`src/rtl/sum_pipe_pkg.sv`:
```
// Shared constants and types for the pipelined-adder frame accumulator.
// The frame record itself is declared in the top, where ACC_W/LEN_W are known.
package sum_pipe_pkg;

  localparam int SUM_W    = 4;
  localparam int PIPE_LAT = 2;

  typedef enum logic {
    ST_IDLE = 1'b0,
    ST_ACUM = 1'b1
  } state_e;

endpackage

```
`src/rtl/sum_fifo2.sv`:
```
// Two-entry registered FIFO. Entry 0 is the head and drives the output directly.
// Unused entries are kept at zero, so the head reads 0 when the FIFO is empty.
module sum_fifo2 #(
  parameter int W = 10
) (
  input  logic         clk,
  input  logic         reset_L,
  input  logic         clear,
  input  logic         push,
  input  logic [W-1:0] push_data,
  output logic         full,
  input  logic         pop,
  output logic [W-1:0] head,
  output logic         empty
);

  logic [W-1:0] ent0_q, ent0_d;
  logic [W-1:0] ent1_q, ent1_d;
  logic [1:0]   cnt_q, cnt_d;
  logic [1:0]   slot;
  logic         pop_ok, push_ok;

  // A push into a full FIFO is accepted only when a pop frees the head in the same cycle.
  always_comb begin
    ent0_d  = ent0_q;
    ent1_d  = ent1_q;
    cnt_d   = cnt_q;
    pop_ok  = pop && (cnt_q != 2'd0);
    push_ok = push && ((cnt_q != 2'd2) || pop_ok);
    slot    = cnt_q - {1'b0, pop_ok};
    if (clear) begin
      ent0_d = '0;
      ent1_d = '0;
      cnt_d  = 2'd0;
    end else begin
      if (pop_ok) begin
        ent0_d = ent1_q;
        ent1_d = '0;
      end
      if (push_ok) begin
        if (slot == 2'd0) ent0_d = push_data;
        else              ent1_d = push_data;
      end
      cnt_d = cnt_q + {1'b0, push_ok} - {1'b0, pop_ok};
    end
  end

  always_ff @(posedge clk or negedge reset_L) begin
    if (!reset_L) begin
      ent0_q <= '0;
      ent1_q <= '0;
      cnt_q  <= 2'd0;
    end else begin
      ent0_q <= ent0_d;
      ent1_q <= ent1_d;
      cnt_q  <= cnt_d;
    end
  end

  assign full  = (cnt_q == 2'd2);
  assign empty = (cnt_q == 2'd0);
  assign head  = ent0_q;

endmodule

```
`src/rtl/sum_acum_pipe.sv`:
```
// Accumulates aligned adder results into frames of FRAME_LEN samples and queues
// finished frames for a valid/ready sink; frames that find the queue full are dropped.
module sum_acum_pipe
  import sum_pipe_pkg::*;
#(
  parameter int FRAME_LEN = 4,
  parameter int ACC_W     = 6,
  parameter int LEN_W     = 3
) (
  input  logic             clk,
  input  logic             reset_L,
  input  logic [SUM_W-1:0] sum_in,
  input  logic             valid_in,
  input  logic             flush,
  input  logic             clear,
  input  logic             out_ready,
  output logic             out_valid,
  output logic [ACC_W-1:0] acc_out,
  output logic [LEN_W-1:0] len_out,
  output logic             ovf_out,
  output logic             lost,
  output logic             busy,
  output state_e           state_dbg
);

  // Handshake: a frame transfers on every rising edge where out_valid && out_ready;
  // while out_valid is high and out_ready low the head fields do not change.

  typedef struct packed {
    logic [ACC_W-1:0] acc;
    logic [LEN_W-1:0] len;
    logic             ovf;
  } frame_t;

  localparam int               FW       = $bits(frame_t);
  localparam logic [ACC_W-1:0] ACC_MAX  = '1;
  localparam logic [LEN_W-1:0] LEN_ONE  = LEN_W'(1);
  localparam logic [LEN_W-1:0] LEN_FULL = LEN_W'(FRAME_LEN);

  state_e                state_q, state_d;
  logic [ACC_W-1:0]      acc_q, acc_d;
  logic [LEN_W-1:0]      cnt_q, cnt_d;
  logic                  ovf_q, ovf_d;
  logic                  lost_q, lost_d;
  logic [PIPE_LAT-1:0]   vdly_q, vdly_d;

  logic                  valid_al;
  logic [ACC_W:0]        sum_wide;
  logic [ACC_W-1:0]      acc_nx;
  logic [LEN_W-1:0]      cnt_nx;
  logic                  ovf_nx;
  logic                  done;
  logic                  push, pop;
  frame_t                push_f, head_f;
  logic                  fifo_full, fifo_empty;

  // valid_in tracks operands entering the adder; the result shows up PIPE_LAT cycles later.
  assign valid_al = vdly_q[PIPE_LAT-1];
  assign vdly_d   = clear ? '0 : {vdly_q[PIPE_LAT-2:0], valid_in};

  always_comb begin
    sum_wide = {1'b0, acc_q} + {{(ACC_W+1-SUM_W){1'b0}}, sum_in};
    acc_nx   = acc_q;
    cnt_nx   = cnt_q;
    ovf_nx   = ovf_q;
    if (valid_al) begin
      acc_nx = sum_wide[ACC_W] ? ACC_MAX : sum_wide[ACC_W-1:0];
      ovf_nx = ovf_q | sum_wide[ACC_W];
      cnt_nx = cnt_q + LEN_ONE;
    end
    // A frame with at least one sample closes on the last sample or on flush.
    done = (cnt_nx != '0) && (flush || (cnt_nx == LEN_FULL));
  end

  always_comb begin
    state_d    = state_q;
    acc_d      = acc_q;
    cnt_d      = cnt_q;
    ovf_d      = ovf_q;
    push       = 1'b0;
    push_f.acc = acc_nx;
    push_f.len = cnt_nx;
    push_f.ovf = ovf_nx;
    if (clear) begin
      state_d = ST_IDLE;
      acc_d   = '0;
      cnt_d   = '0;
      ovf_d   = 1'b0;
    end else begin
      case (state_q)
        ST_IDLE: begin
          if (valid_al && !done) begin
            state_d = ST_ACUM;
            acc_d   = acc_nx;
            cnt_d   = cnt_nx;
            ovf_d   = ovf_nx;
          end
        end
        ST_ACUM: begin
          if (!done) begin
            acc_d = acc_nx;
            cnt_d = cnt_nx;
            ovf_d = ovf_nx;
          end
        end
        default: state_d = ST_IDLE;
      endcase
      if (done) begin
        push    = 1'b1;
        state_d = ST_IDLE;
        acc_d   = '0;
        cnt_d   = '0;
        ovf_d   = 1'b0;
      end
    end
  end

  assign pop    = out_valid && out_ready;
  assign lost_d = clear ? 1'b0 : (lost_q | (push && fifo_full && !pop));

  always_ff @(posedge clk or negedge reset_L) begin
    if (!reset_L) begin
      state_q <= ST_IDLE;
      acc_q   <= '0;
      cnt_q   <= '0;
      ovf_q   <= 1'b0;
      lost_q  <= 1'b0;
      vdly_q  <= '0;
    end else begin
      state_q <= state_d;
      acc_q   <= acc_d;
      cnt_q   <= cnt_d;
      ovf_q   <= ovf_d;
      lost_q  <= lost_d;
      vdly_q  <= vdly_d;
    end
  end

  sum_fifo2 #(
    .W(FW)
  ) u_fifo (
    .clk       (clk),
    .reset_L   (reset_L),
    .clear     (clear),
    .push      (push),
    .push_data (push_f),
    .full      (fifo_full),
    .pop       (pop),
    .head      (head_f),
    .empty     (fifo_empty)
  );

  assign out_valid = !fifo_empty;
  assign acc_out   = head_f.acc;
  assign len_out   = head_f.len;
  assign ovf_out   = head_f.ovf;
  assign lost      = lost_q;
  assign busy      = (state_q == ST_ACUM);
  assign state_dbg = state_q;

endmodule
```
`config.mk`:
```
export PLATFORM = ihp-sg13g2
export DESIGN_NAME = sum_acum_pipe
export DESIGN_NICKNAME = d
export VERILOG_FILES = /design/src/rtl/sum_pipe_pkg.sv /design/src/rtl/sum_fifo2.sv /design/src/rtl/sum_acum_pipe.sv
export SDC_FILE = /design/constraint.sdc
export NUM_CORES = 1
export LEC_CHECK = 0
export BUFFER_PORTS_ARGS = -buffer_cell sg13g2_buf_2
export CORE_AREA = 30 30 133 136
export CTS_BUF_LIST = sg13g2_buf_16
export CTS_CLUSTER_SIZE = 5
export DETAILED_ROUTE_END_ITERATION = 10
export DIE_AREA = 0 0 163 166
export PLACE_DENSITY = 0.58
export SYNTH_ARGS = -nofsm -noshare
export SYNTH_HDL_FRONTEND = slang
export SYNTH_SLANG_ARGS = --single-unit
```
`constraint.sdc`:
```
create_clock -name clk -period 3.36 [get_ports clk]
set_input_delay 0 -clock clk [delete_from_list [all_inputs] [get_ports clk]]
set_output_delay 0 -clock clk [all_outputs]
set_load 0.01 [all_outputs]
```
==> results_dict.tcl, run 1 <==
set metrics [dict create \
    status "finished clean" \
    antenna_found_initial 0 \
    netSwitchingFraction_pct 15.4 \
    seq_power_share_pct 50.0 \
    leakagePower_nw 413 \
    cts_tree "done" \
    grt_pass1_wl_um 10400 \
    finalSetupViolCount 0 \
    synthCells 217 \
    cts_buffers 9 \
    synth_seq_cells 36 \
    worst_slack_ns 1.92 \
    crit_fanout 8 \
    place_area_um2 3770 \
    crit_start "cnt_q[0]" \
    port-buffer-count 23 \
    design.portCount 24 \
    postCtsSetupBuffers 0 \
    final.setup.tns_ns 0 \
    track_usage_pct 3.44 \
    clock_sinks 36 \
    p_comb_share_pct 5.2 \
    fillers 671 \
    hp-class "input port to flip-flop" \
    area_growth_pct 16.8 \
    required_ns 3.38 \
    fin_cells 257 \
    start_util_pct 34.4 \
    drt_iter0_drc 89 \
    fmax_mhz 692 \
    ir_worst_vdd_mv 1.94 \
    wl_metal2_um 3480 \
    htree_levels 3 \
    place_ws_ns 1.93 \
    min_period_over_period_pct 43.0 \
    grt_pass1_vias 1623 \
    yosysSeqAreaShare_pct 48.9 \
    drive_gt1_share_pct 15.6 \
    fin_area_um2 4210 \
    cp-end-kind "flip-flop" \
    cts-root-buf "buf_16" \
    routed.top_layer "Metal4" \
    slew-limit-headroom_pct 87.7 \
    rr_endpoint "u_fifo.head[3]" \
    p_clk_share_pct 44.8 \
    rows 27 \
    critPathArrivalTime_ns 1.47 \
    hold_slack_ns 0.0449 \
    synth-main-ff-cell "dfrbpq_1" \
    fin_worst_skew_ns 0.00389 \
    grt_overflow 0 \
    antenna_cells 0 \
    mostFrequentLayoutCells "36 x dfrbpq_1, 23 x nor2_1, 23 x buf_2" \
    worst_pin_slew_ns 0.307 \
    rsz0062_at_grt "false" \
    finalPower_mw 1.20 \
    min_period_ns 1.44 \
    crit_type "flip-flop to flip-flop" \
    clk_pin_slew_ns 0.02 \
    fin_util_pct 40.2 \
    avgSynthCellArea_um2 16.6 \
    dieArea_um2 27100 \
    maxCapViolations 0 \
    cell_internal_pwr_mw 1.01 \
    r2r_start "cnt_q[0]" \
    drv_fanout 0 \
    synthDistinctLibCells 32 \
    power_density_nw_per_um2 284 \
    coreArea_um2 10500 \
    via_count 1545 \
    dp_cells 243 \
    nNetsFinal 265 \
    wirelength_um 6460 \
    cp-start-kind "flip-flop" \
    syn_area_um2 3610 \
    via_per_inst 6.01 \
    hpwl_um 4960 \
    reg2reg_depth 8 \
    nWellTaps 0 \
    final_common_cell "dfrbpq_1" \
    fp.dieH_um 166 \
    switchingPower_uw 185 \
    route.metal4.wl_um 24 \
    hold_violations 0 \
    wl_metal3_um 2950 \
    ant_nets 0 \
    drtPass1Iterations 4 \
    gp_congestion 0.480 \
    slew_viol_final 0 \
    cts_buffer_depth 2 \
    yosys_warnings 1 \
    syn_nets 227 \
    die_w_um 163 \
    drc_errors 0 \
    reg2reg_slack_ns 1.92 \
    grt_max_degree 9 \
    wire_per_inst_um 25.1 \
    endpoint "u_fifo.head[3]" \
    hold_depth 2 \
    clock_latency_ns 0.16 \
]
## critical path, cell delays in order, from the launching register on
cell and delay (ns):
dfrbpq_1 0.24, nand3b_1 0.11, a21o_1 0.14, and3_1 0.08, buf_1 0.16, nor4_2 0.21
buf_1 0.21, nor2_1 0.07, nor3_1 0.09
## synth_stat cells (2+ instances only)
cell type,n,area [um2]
nor2_1,23,167
inv_1,11,59.9
a22oi_1,2,21.7
xor2_1,4,58.1
buf_4,2,29.0
and3_1,3,38.1
nor3_2,3,49.0
nor2b_1,8,72.6
a21o_1,2,25.4
nand3_1,10,90.7
nand4_1,6,65.3
nand3b_1,2,25.4
o21ai_1,16,145
nand2_1,16,116
nor4_1,2,21.8
buf_1,4,29.0
xnor2_1,4,58.1
and2_1,7,63.5
nand2b_1,9,81.6
mux2_1,13,236
a21oi_1,17,154
nor3_1,6,54.4
dfrbpq_1,36,1760
or2_1,3,27.2
## sequential cells by signal (all words and copies together), names as in the netlist
name / flops
u_fifo.ent1_q: 10
u_fifo.head: 10
vdly_q: 2
ovf_q: 1
u_fifo.cnt_q: 2
acc_q: 6
busy: 1
lost: 1
cnt_q: 3
## worst min path at each step
stage,startpoint,to,slack (ns)
6_report,clear,u_fifo.head[8],0.04
4_1_cts,clear,u_fifo.head[8],0.03
3_5_place_dp,valid_in,vdly_q[0],0.16
5_1_grt,clear,u_fifo.head[8],0.04
3_3_place_gp,valid_in,vdly_q[0],0.15
2_1_floorplan,valid_in,vdly_q[0],0.09
## per-layer routing
layer / GRT usage, % / vias to the layer above
Metal1: - / 854
Metal2: 7.85 / 682
Metal3: 6.05 / 9
Metal4: 0 / 0
Metal5: 0 / -
## logic make-up after synthesis
group | Yosys count | share of synthesized area (%)
xor+xnor | 8 | 3.22
compound gates | 37 | 9.60
mux | 14 | 7.09
flops | 36 | 48.9
buf+inv | 20 | 5.43
simple gates | 102 | 25.8
## power by group through the flow
stage	clock [mW]	combinational, mW	sequential (mW)
2_1_floorplan	0	0.0390	0.603
3_3_place_gp	0	0.0622	0.602
3_5_place_dp	0	0.0622	0.602
4_1_cts	0.544	0.0632	0.598
5_1_grt	0.558	0.0695	0.599
6_report	0.536	0.0620	0.598
## final cells by class
| type | instances | area [um2] | share of cell area, % |
|---|---|---|---|
| Sequential cell | 36 | 1760 | 41.8 |
| Multi-Input combinational cell | 161 | 1650 | 39.1 |
| Clock buffer | 9 | 408 | 9.69 |
| Timing Repair Buffer | 36 | 312 | 7.40 |
| Inverter | 11 | 59.9 | 1.42 |
| Clock inverter | 4 | 21.8 | 0.517 |
## repair_timing
item	in CTS	in global routing
setup endpoints to repair	0	0
resized for setup	0	0
hold endpoints to repair	1	0
hold buffers	1	0
Power figures use the tool's default switching activity.
==> inputs of run 2 (changes only) <==
--- a/config.mk
+++ b/config.mk
@@ -5,12 +5,13 @@
 export SDC_FILE = /design/constraint.sdc
 export NUM_CORES = 1
 export LEC_CHECK = 0
+export ABC_AREA = 1
 export BUFFER_PORTS_ARGS = -buffer_cell sg13g2_buf_2
-export CORE_AREA = 30 30 133 136
+export CORE_AREA = 30 30 131 134
 export CTS_BUF_LIST = sg13g2_buf_16
 export CTS_CLUSTER_SIZE = 5
 export DETAILED_ROUTE_END_ITERATION = 10
-export DIE_AREA = 0 0 163 166
+export DIE_AREA = 0 0 161 164
 export PLACE_DENSITY = 0.58
 export SYNTH_ARGS = -nofsm -noshare
 export SYNTH_HDL_FRONTEND = slang
==> constraint.sdc (replaced) <==
create_clock -name clk -period 1.45 [get_ports clk]
set_input_delay 0 -clock clk [delete_from_list [all_inputs] [get_ports clk]]
set_output_delay 0 -clock clk [all_outputs]
set_load 0.01 [all_outputs]
==> results_dict.tcl, run 2 <==
set metrics [dict create \
    status "finished clean" \
    fin_cells 284 \
    syn_area_um2 3450 \
    antenna_found_initial 0 \
    fin_util_pct 41.2 \
    avgSynthCellArea_um2 15.2 \
    finalSetupViolCount 0 \
    maxCapViolations 0 \
    fillers 655 \
    crit_chain "nand3_1, xor2_1, o21ai_1, nand2_2, nor2_2, inv_4, buf_1, a21oi_1, nor2b_1" \
    fmax_mhz 770 \
    wl_metal2_um 3240 \
    required_ns 1.49 \
    hpwl_um 4680 \
    finalPower_mw 2.82 \
    synthCells 228 \
    cts_buffer_depth 2 \
    slowest_delay_ns 0.21 \
    antenna_cells 0 \
    nWellTaps 0 \
    design.portCount 24 \
    synthTopCellsByArea "dfrbpq_1 51%, a21oi_1 9.2%, nor2b_1 7.9%, nand2_1 6.9%, nor2_1 4.6%" \
    fin_area_um2 4220 \
    wirelength_um 6100 \
    synth_commonest_cells "36 x dfrbpq_1, 35 x a21oi_1, 33 x nand2_1" \
    cp-end-kind "flip-flop" \
    synth-main-ff-cell "dfrbpq_1" \
    clk_pin_slew_ns 0.02 \
    gp_congestion 0.486 \
    cts-root-buf "buf_16" \
    final_common_cell "dfrbpq_1" \
    crit_type "flip-flop to flip-flop" \
    cts_tree "done" \
    cts_buffers 9 \
    coreArea_um2 10200 \
    synthDistinctLibCells 23 \
    worst_slack_ns 0.152 \
    grt_overflow 0 \
    yosysSeqAreaShare_pct 51.1 \
    yosys_warnings 1 \
    nNetsFinal 292 \
    crit_fanout 8 \
    hp-class "input port to asynchronous set/reset pin" \
    cpLargestDelayFamily "simple AND/OR/NAND/NOR gates" \
    ant_nets 0 \
    htree_levels 3 \
    yosysMostFrequentCell "dfrbpq_1" \
    min_period_over_period_pct 89.5 \
    dieArea_um2 26400 \
    mostFrequentLayoutCells "36 x dfrbpq_1, 35 x a21oi_1, 33 x nand2_1" \
    drc_errors 0 \
    via_count 1531 \
    power_density_nw_per_um2 668 \
    grt_max_degree 9 \
    path_buf_inv 2 \
    grt_pass1_wl_um 9980 \
    min_period_ns 1.30 \
    synth_seq_cells 36 \
    slew-limit-headroom_pct 87.5 \
    hold_violations 0 \
    drv_fanout 0 \
    grt_pass1_vias 1681 \
    port-buffer-count 23 \
    hold_slack_ns 0.0788 \
    ir_worst_vdd_mv 3.83 \
    place_ws_ns 0.122 \
    area_growth_pct 22.1 \
    place_area_um2 3720 \
    clock_sinks 36 \
    start_util_pct 33.7 \
    drtPass1Iterations 4 \
    route.metal4.wl_um 38 \
    leakagePower_nw 397 \
    fp.dieH_um 164 \
    drt_iter0_drc 46 \
    cp_slowest_cell "dfrbpq_1" \
    worst_pin_slew_ns 0.313 \
    fin_worst_skew_ns 0.00172 \
    rows 27 \
    drive_gt1_share_pct 15.1 \
    rsz0062_at_grt "true" \
    synth.largest_area_cell "dfrbpq_1" \
    cp-start-kind "flip-flop" \
    synth_top_cell_area_share_pct 51.1 \
    dp_cells 267 \
    wire_per_inst_um 21.5 \
    syn_nets 238 \
    track_usage_pct 3.43 \
    clock_latency_ns 0.16 \
    via_per_inst 5.39 \
    slew_viol_final 0 \
    die_w_um 161 \
    final.setup.tns_ns 0 \
    critPathArrivalTime_ns 1.34 \
    wl_metal3_um 2820 \
]
run 2: cell types whose count changed after synthesis, moves of 4 or more:
cell / delta
nor2b_1: +22
nand4_1: -4
inv_1: +6
o21ai_1: -4
a21oi_1: +18
nand3_1: -8
nand2_1: +17
and2_1: -7
mux2_1: -13
run 2: where the power goes:
part / switching [mW] / total (mW) / internal, mW
logic: 0.0909 / 0.162 / 0.0715
clock network: 0.344 / 1.25 / 0.908
registers: 0.0125 / 1.40 / 1.39
run 2: kinds of logic after synthesis:
kind of cell	count (synthesis)	synth area share [%]
AO/OA/AOI/OAI	49	13.0
XOR/XNOR	7	2.94
buffers and inverters	28	7.25
flip-flops	36	51.1
AND/OR/NAND/NOR	108	25.8
run 2: final timing paths:
check / startpoint / end / slack (ns) / cells after the start
worst max-delay path: vdly_q[1] / u_fifo.head[6] / 0.15 / 9
worst min-delay path: reset_L / cnt_q[0] / 0.08 / 1
worst max register to register: vdly_q[1] / u_fifo.head[6] / 0.15 / 9
worst min register to register: vdly_q[0] / vdly_q[1] / 0.26 / 1
max in group asynchronous: reset_L / ovf_q / 0.91 / 3
min in group clk: out_ready / u_fifo.cnt_q[1] / 0.13 / 3
run 2: metal layers:
metal	part of all wire (%)	vias to the layer above	global-route usage, %
Metal1	-	874	-
Metal2	53	651	8.38
Metal3	46	6	5.65
Metal4	0.62	0	0
Metal5	0	-	0
run 2: final cells by class:
type                       instances  area [um2]  share of cell area [%]
inverter                          19         111                    2.62
clock buffer                       9         408                    9.68
timing repair buffer              52         468                    11.1
multi-input combinational        164        1440                    34.3
sequential                        36        1760                    41.8
clock inverter                     4        21.8                   0.516
run 2: repair_timing:
item | 4_1_cts | 5_1_grt
hold endpoints to repair | 2 | 0
hold buffers | 3 | 0
setup buffers | 0 | 1
setup endpoints to repair | 0 | 7
gates resized for setup | 0 | 2
==> inputs of run 3 (changes only) <==
--- a/config.mk
+++ b/config.mk
@@ -6,13 +6,13 @@
 export NUM_CORES = 1
 export LEC_CHECK = 0
 export ABC_AREA = 1
-export BUFFER_PORTS_ARGS = -buffer_cell sg13g2_buf_2
-export CORE_AREA = 30 30 131 134
+export BUFFER_PORTS_ARGS = -buffer_cell sg13g2_buf_4
+export CORE_AREA = 30 30 124 127
 export CTS_BUF_LIST = sg13g2_buf_16
 export CTS_CLUSTER_SIZE = 5
 export DETAILED_ROUTE_END_ITERATION = 10
-export DIE_AREA = 0 0 161 164
-export PLACE_DENSITY = 0.58
+export DIE_AREA = 0 0 154 157
+export PLACE_DENSITY = 0.65
 export SYNTH_ARGS = -nofsm -noshare
 export SYNTH_HDL_FRONTEND = slang
 export SYNTH_SLANG_ARGS = --single-unit
==> results_dict.tcl, run 3 (synthesis gave the netlist of run 2 again) <==
set metrics [dict create \
    cts-root-buf "buf_16" \
    dieArea_um2 24200 \
    clock_sinks 36 \
    place_ws_ns 0.101 \
    seq_power_share_pct 49.6 \
    final_common_cell "dfrbpq_1" \
    wirelength_um 6030 \
    cts_buffer_depth 2 \
    fmax_mhz 766 \
    track_usage_pct 3.62 \
    final.setup.tns_ns 0 \
    via_count 1538 \
    crit_start "vdly_q[1]" \
    wl_metal2_um 3350 \
    clk_pin_slew_ns 0.02 \
    critPathArrivalTime_ns 1.35 \
    drc_errors 0 \
    grt_overflow 0 \
    crit_fanout 8 \
    drive_gt1_share_pct 15.3 \
    drt_iter0_drc 54 \
    hpwl_um 4670 \
    hold_slack_ns 0.0493 \
    start_util_pct 39.1 \
    wl_metal3_um 2640 \
    design.portCount 24 \
    route.metal4.wl_um 36 \
    hp-class "input port to asynchronous set/reset pin" \
    fin_util_pct 48.8 \
    wire_per_inst_um 21.4 \
    rr_endpoint "u_fifo.head[6]" \
    cts_buffers 9 \
    nWellTaps 0 \
    rows 25 \
    antenna_found_initial 0 \
    grt_pass1_wl_um 9770 \
    endpoint "u_fifo.head[6]" \
    min_period_ns 1.31 \
    ir_worst_vdd_mv 7.77 \
    cp-end-kind "flip-flop" \
    nNetsFinal 289 \
    cell_internal_pwr_mw 2.38 \
    fin_worst_skew_ns 0.00266 \
    p_comb_share_pct 6.2 \
    maxCapViolations 0 \
    switchingPower_uw 447 \
    finalPower_mw 2.83 \
    crit_type "flip-flop to flip-flop" \
    worst_slack_ns 0.144 \
    p_clk_share_pct 44.2 \
    clock_latency_ns 0.16 \
    finalSetupViolCount 0 \
    min_period_over_period_pct 90.1 \
    worst_pin_slew_ns 0.274 \
    cts_tree "done" \
    slew_viol_final 0 \
    r2r_start "vdly_q[1]" \
    status "finished clean" \
    fp.dieH_um 157 \
    drtPass1Iterations 4 \
    netSwitchingFraction_pct 15.8 \
    drv_fanout 0 \
    required_ns 1.49 \
    htree_levels 3 \
    reg2reg_depth 9 \
    area_growth_pct 24.9 \
    antenna_cells 0 \
    via_per_inst 5.47 \
    gp_congestion 0.486 \
    die_w_um 154 \
    hold_violations 0 \
    leakagePower_nw 309 \
    coreArea_um2 8850 \
    port-buffer-count 23 \
    power_density_nw_per_um2 656 \
    grt_max_degree 9 \
    reg2reg_slack_ns 0.14 \
    mostFrequentLayoutCells "36 x dfrbpq_1, 35 x a21oi_1, 33 x nand2_1" \
    grt_pass1_vias 1626 \
    slew-limit-headroom_pct 89.1 \
    ant_nets 0 \
    cp-start-kind "flip-flop" \
]
-- run 3: cell count changes in the layout (fill, tap and decap cells not counted) --
cell / delta
buf_4: +24
buf_2: -23
buf_1: -3
dlygate4sd3_1: -1
nor2_1: +1
nor2_2: -1
-- run 3: cell type report --
type	instances	area (um2)
fill	529	4530
sequential	36	1760
multi-input combinational	164	1440
timing repair buffer	49	570
clock buffer	9	408
inverter	19	111
clock inverter	4	21.8
-- run 3: layer usage --
layer   up-vias  share of wire [%]  global-route usage (%)
Metal5        -                  0                       0
Metal4        0               0.60                       0
Metal3        6                 44                    5.67
Metal2      664                 56                    9.25
Metal1      868                  -                       -
-- run 3: timing repair --
item,4_1_cts,5_1_grt
hold buffers,2,0
resized for setup,0,1
endpoints found under the setup margin,0,15
hold endpoints to repair,3,0
setup buffers,0,1
-- run 3: power groups by stage --
stage,Sequential (mW),Combinational [mW],Clock (mW)
floorplan,1.41,0.0957,0
global placement,1.41,0.173,0
detailed placement,1.41,0.175,0
CTS,1.40,0.179,1.27
global route,1.40,0.196,1.31
finish,1.40,0.175,1.25
-- run 3: stage by stage --
step	instances	area, um2
after global placement	265	3840
final	281	4310
after CTS	280	4300
after global routing	281	4310
after floorplan	228	3450
after detailed placement	265	3840
-- run 3: how the worst min path moves through the flow --
stage | depth (start not counted) | endpoint | from
after global placement | 2 | vdly_q[0] | clear
after floorplan | 1 | vdly_q[0] | valid_in
after global routing | 1 | vdly_q[0] | reset_L
final | 1 | vdly_q[0] | reset_L
after CTS | 1 | vdly_q[0] | reset_L
after detailed placement | 2 | vdly_q[1] | clear
-- run 3: critical path: stages, from the launching register on --
cell	delay, ns
dfrbpq_1	0.21
nand3_1	0.11
xor2_1	0.14
o21ai_1	0.15
nand2_2	0.10
nor2_2	0.12
inv_4	0.05
buf_2	0.12
a21oi_1	0.08
nor2b_1	0.10
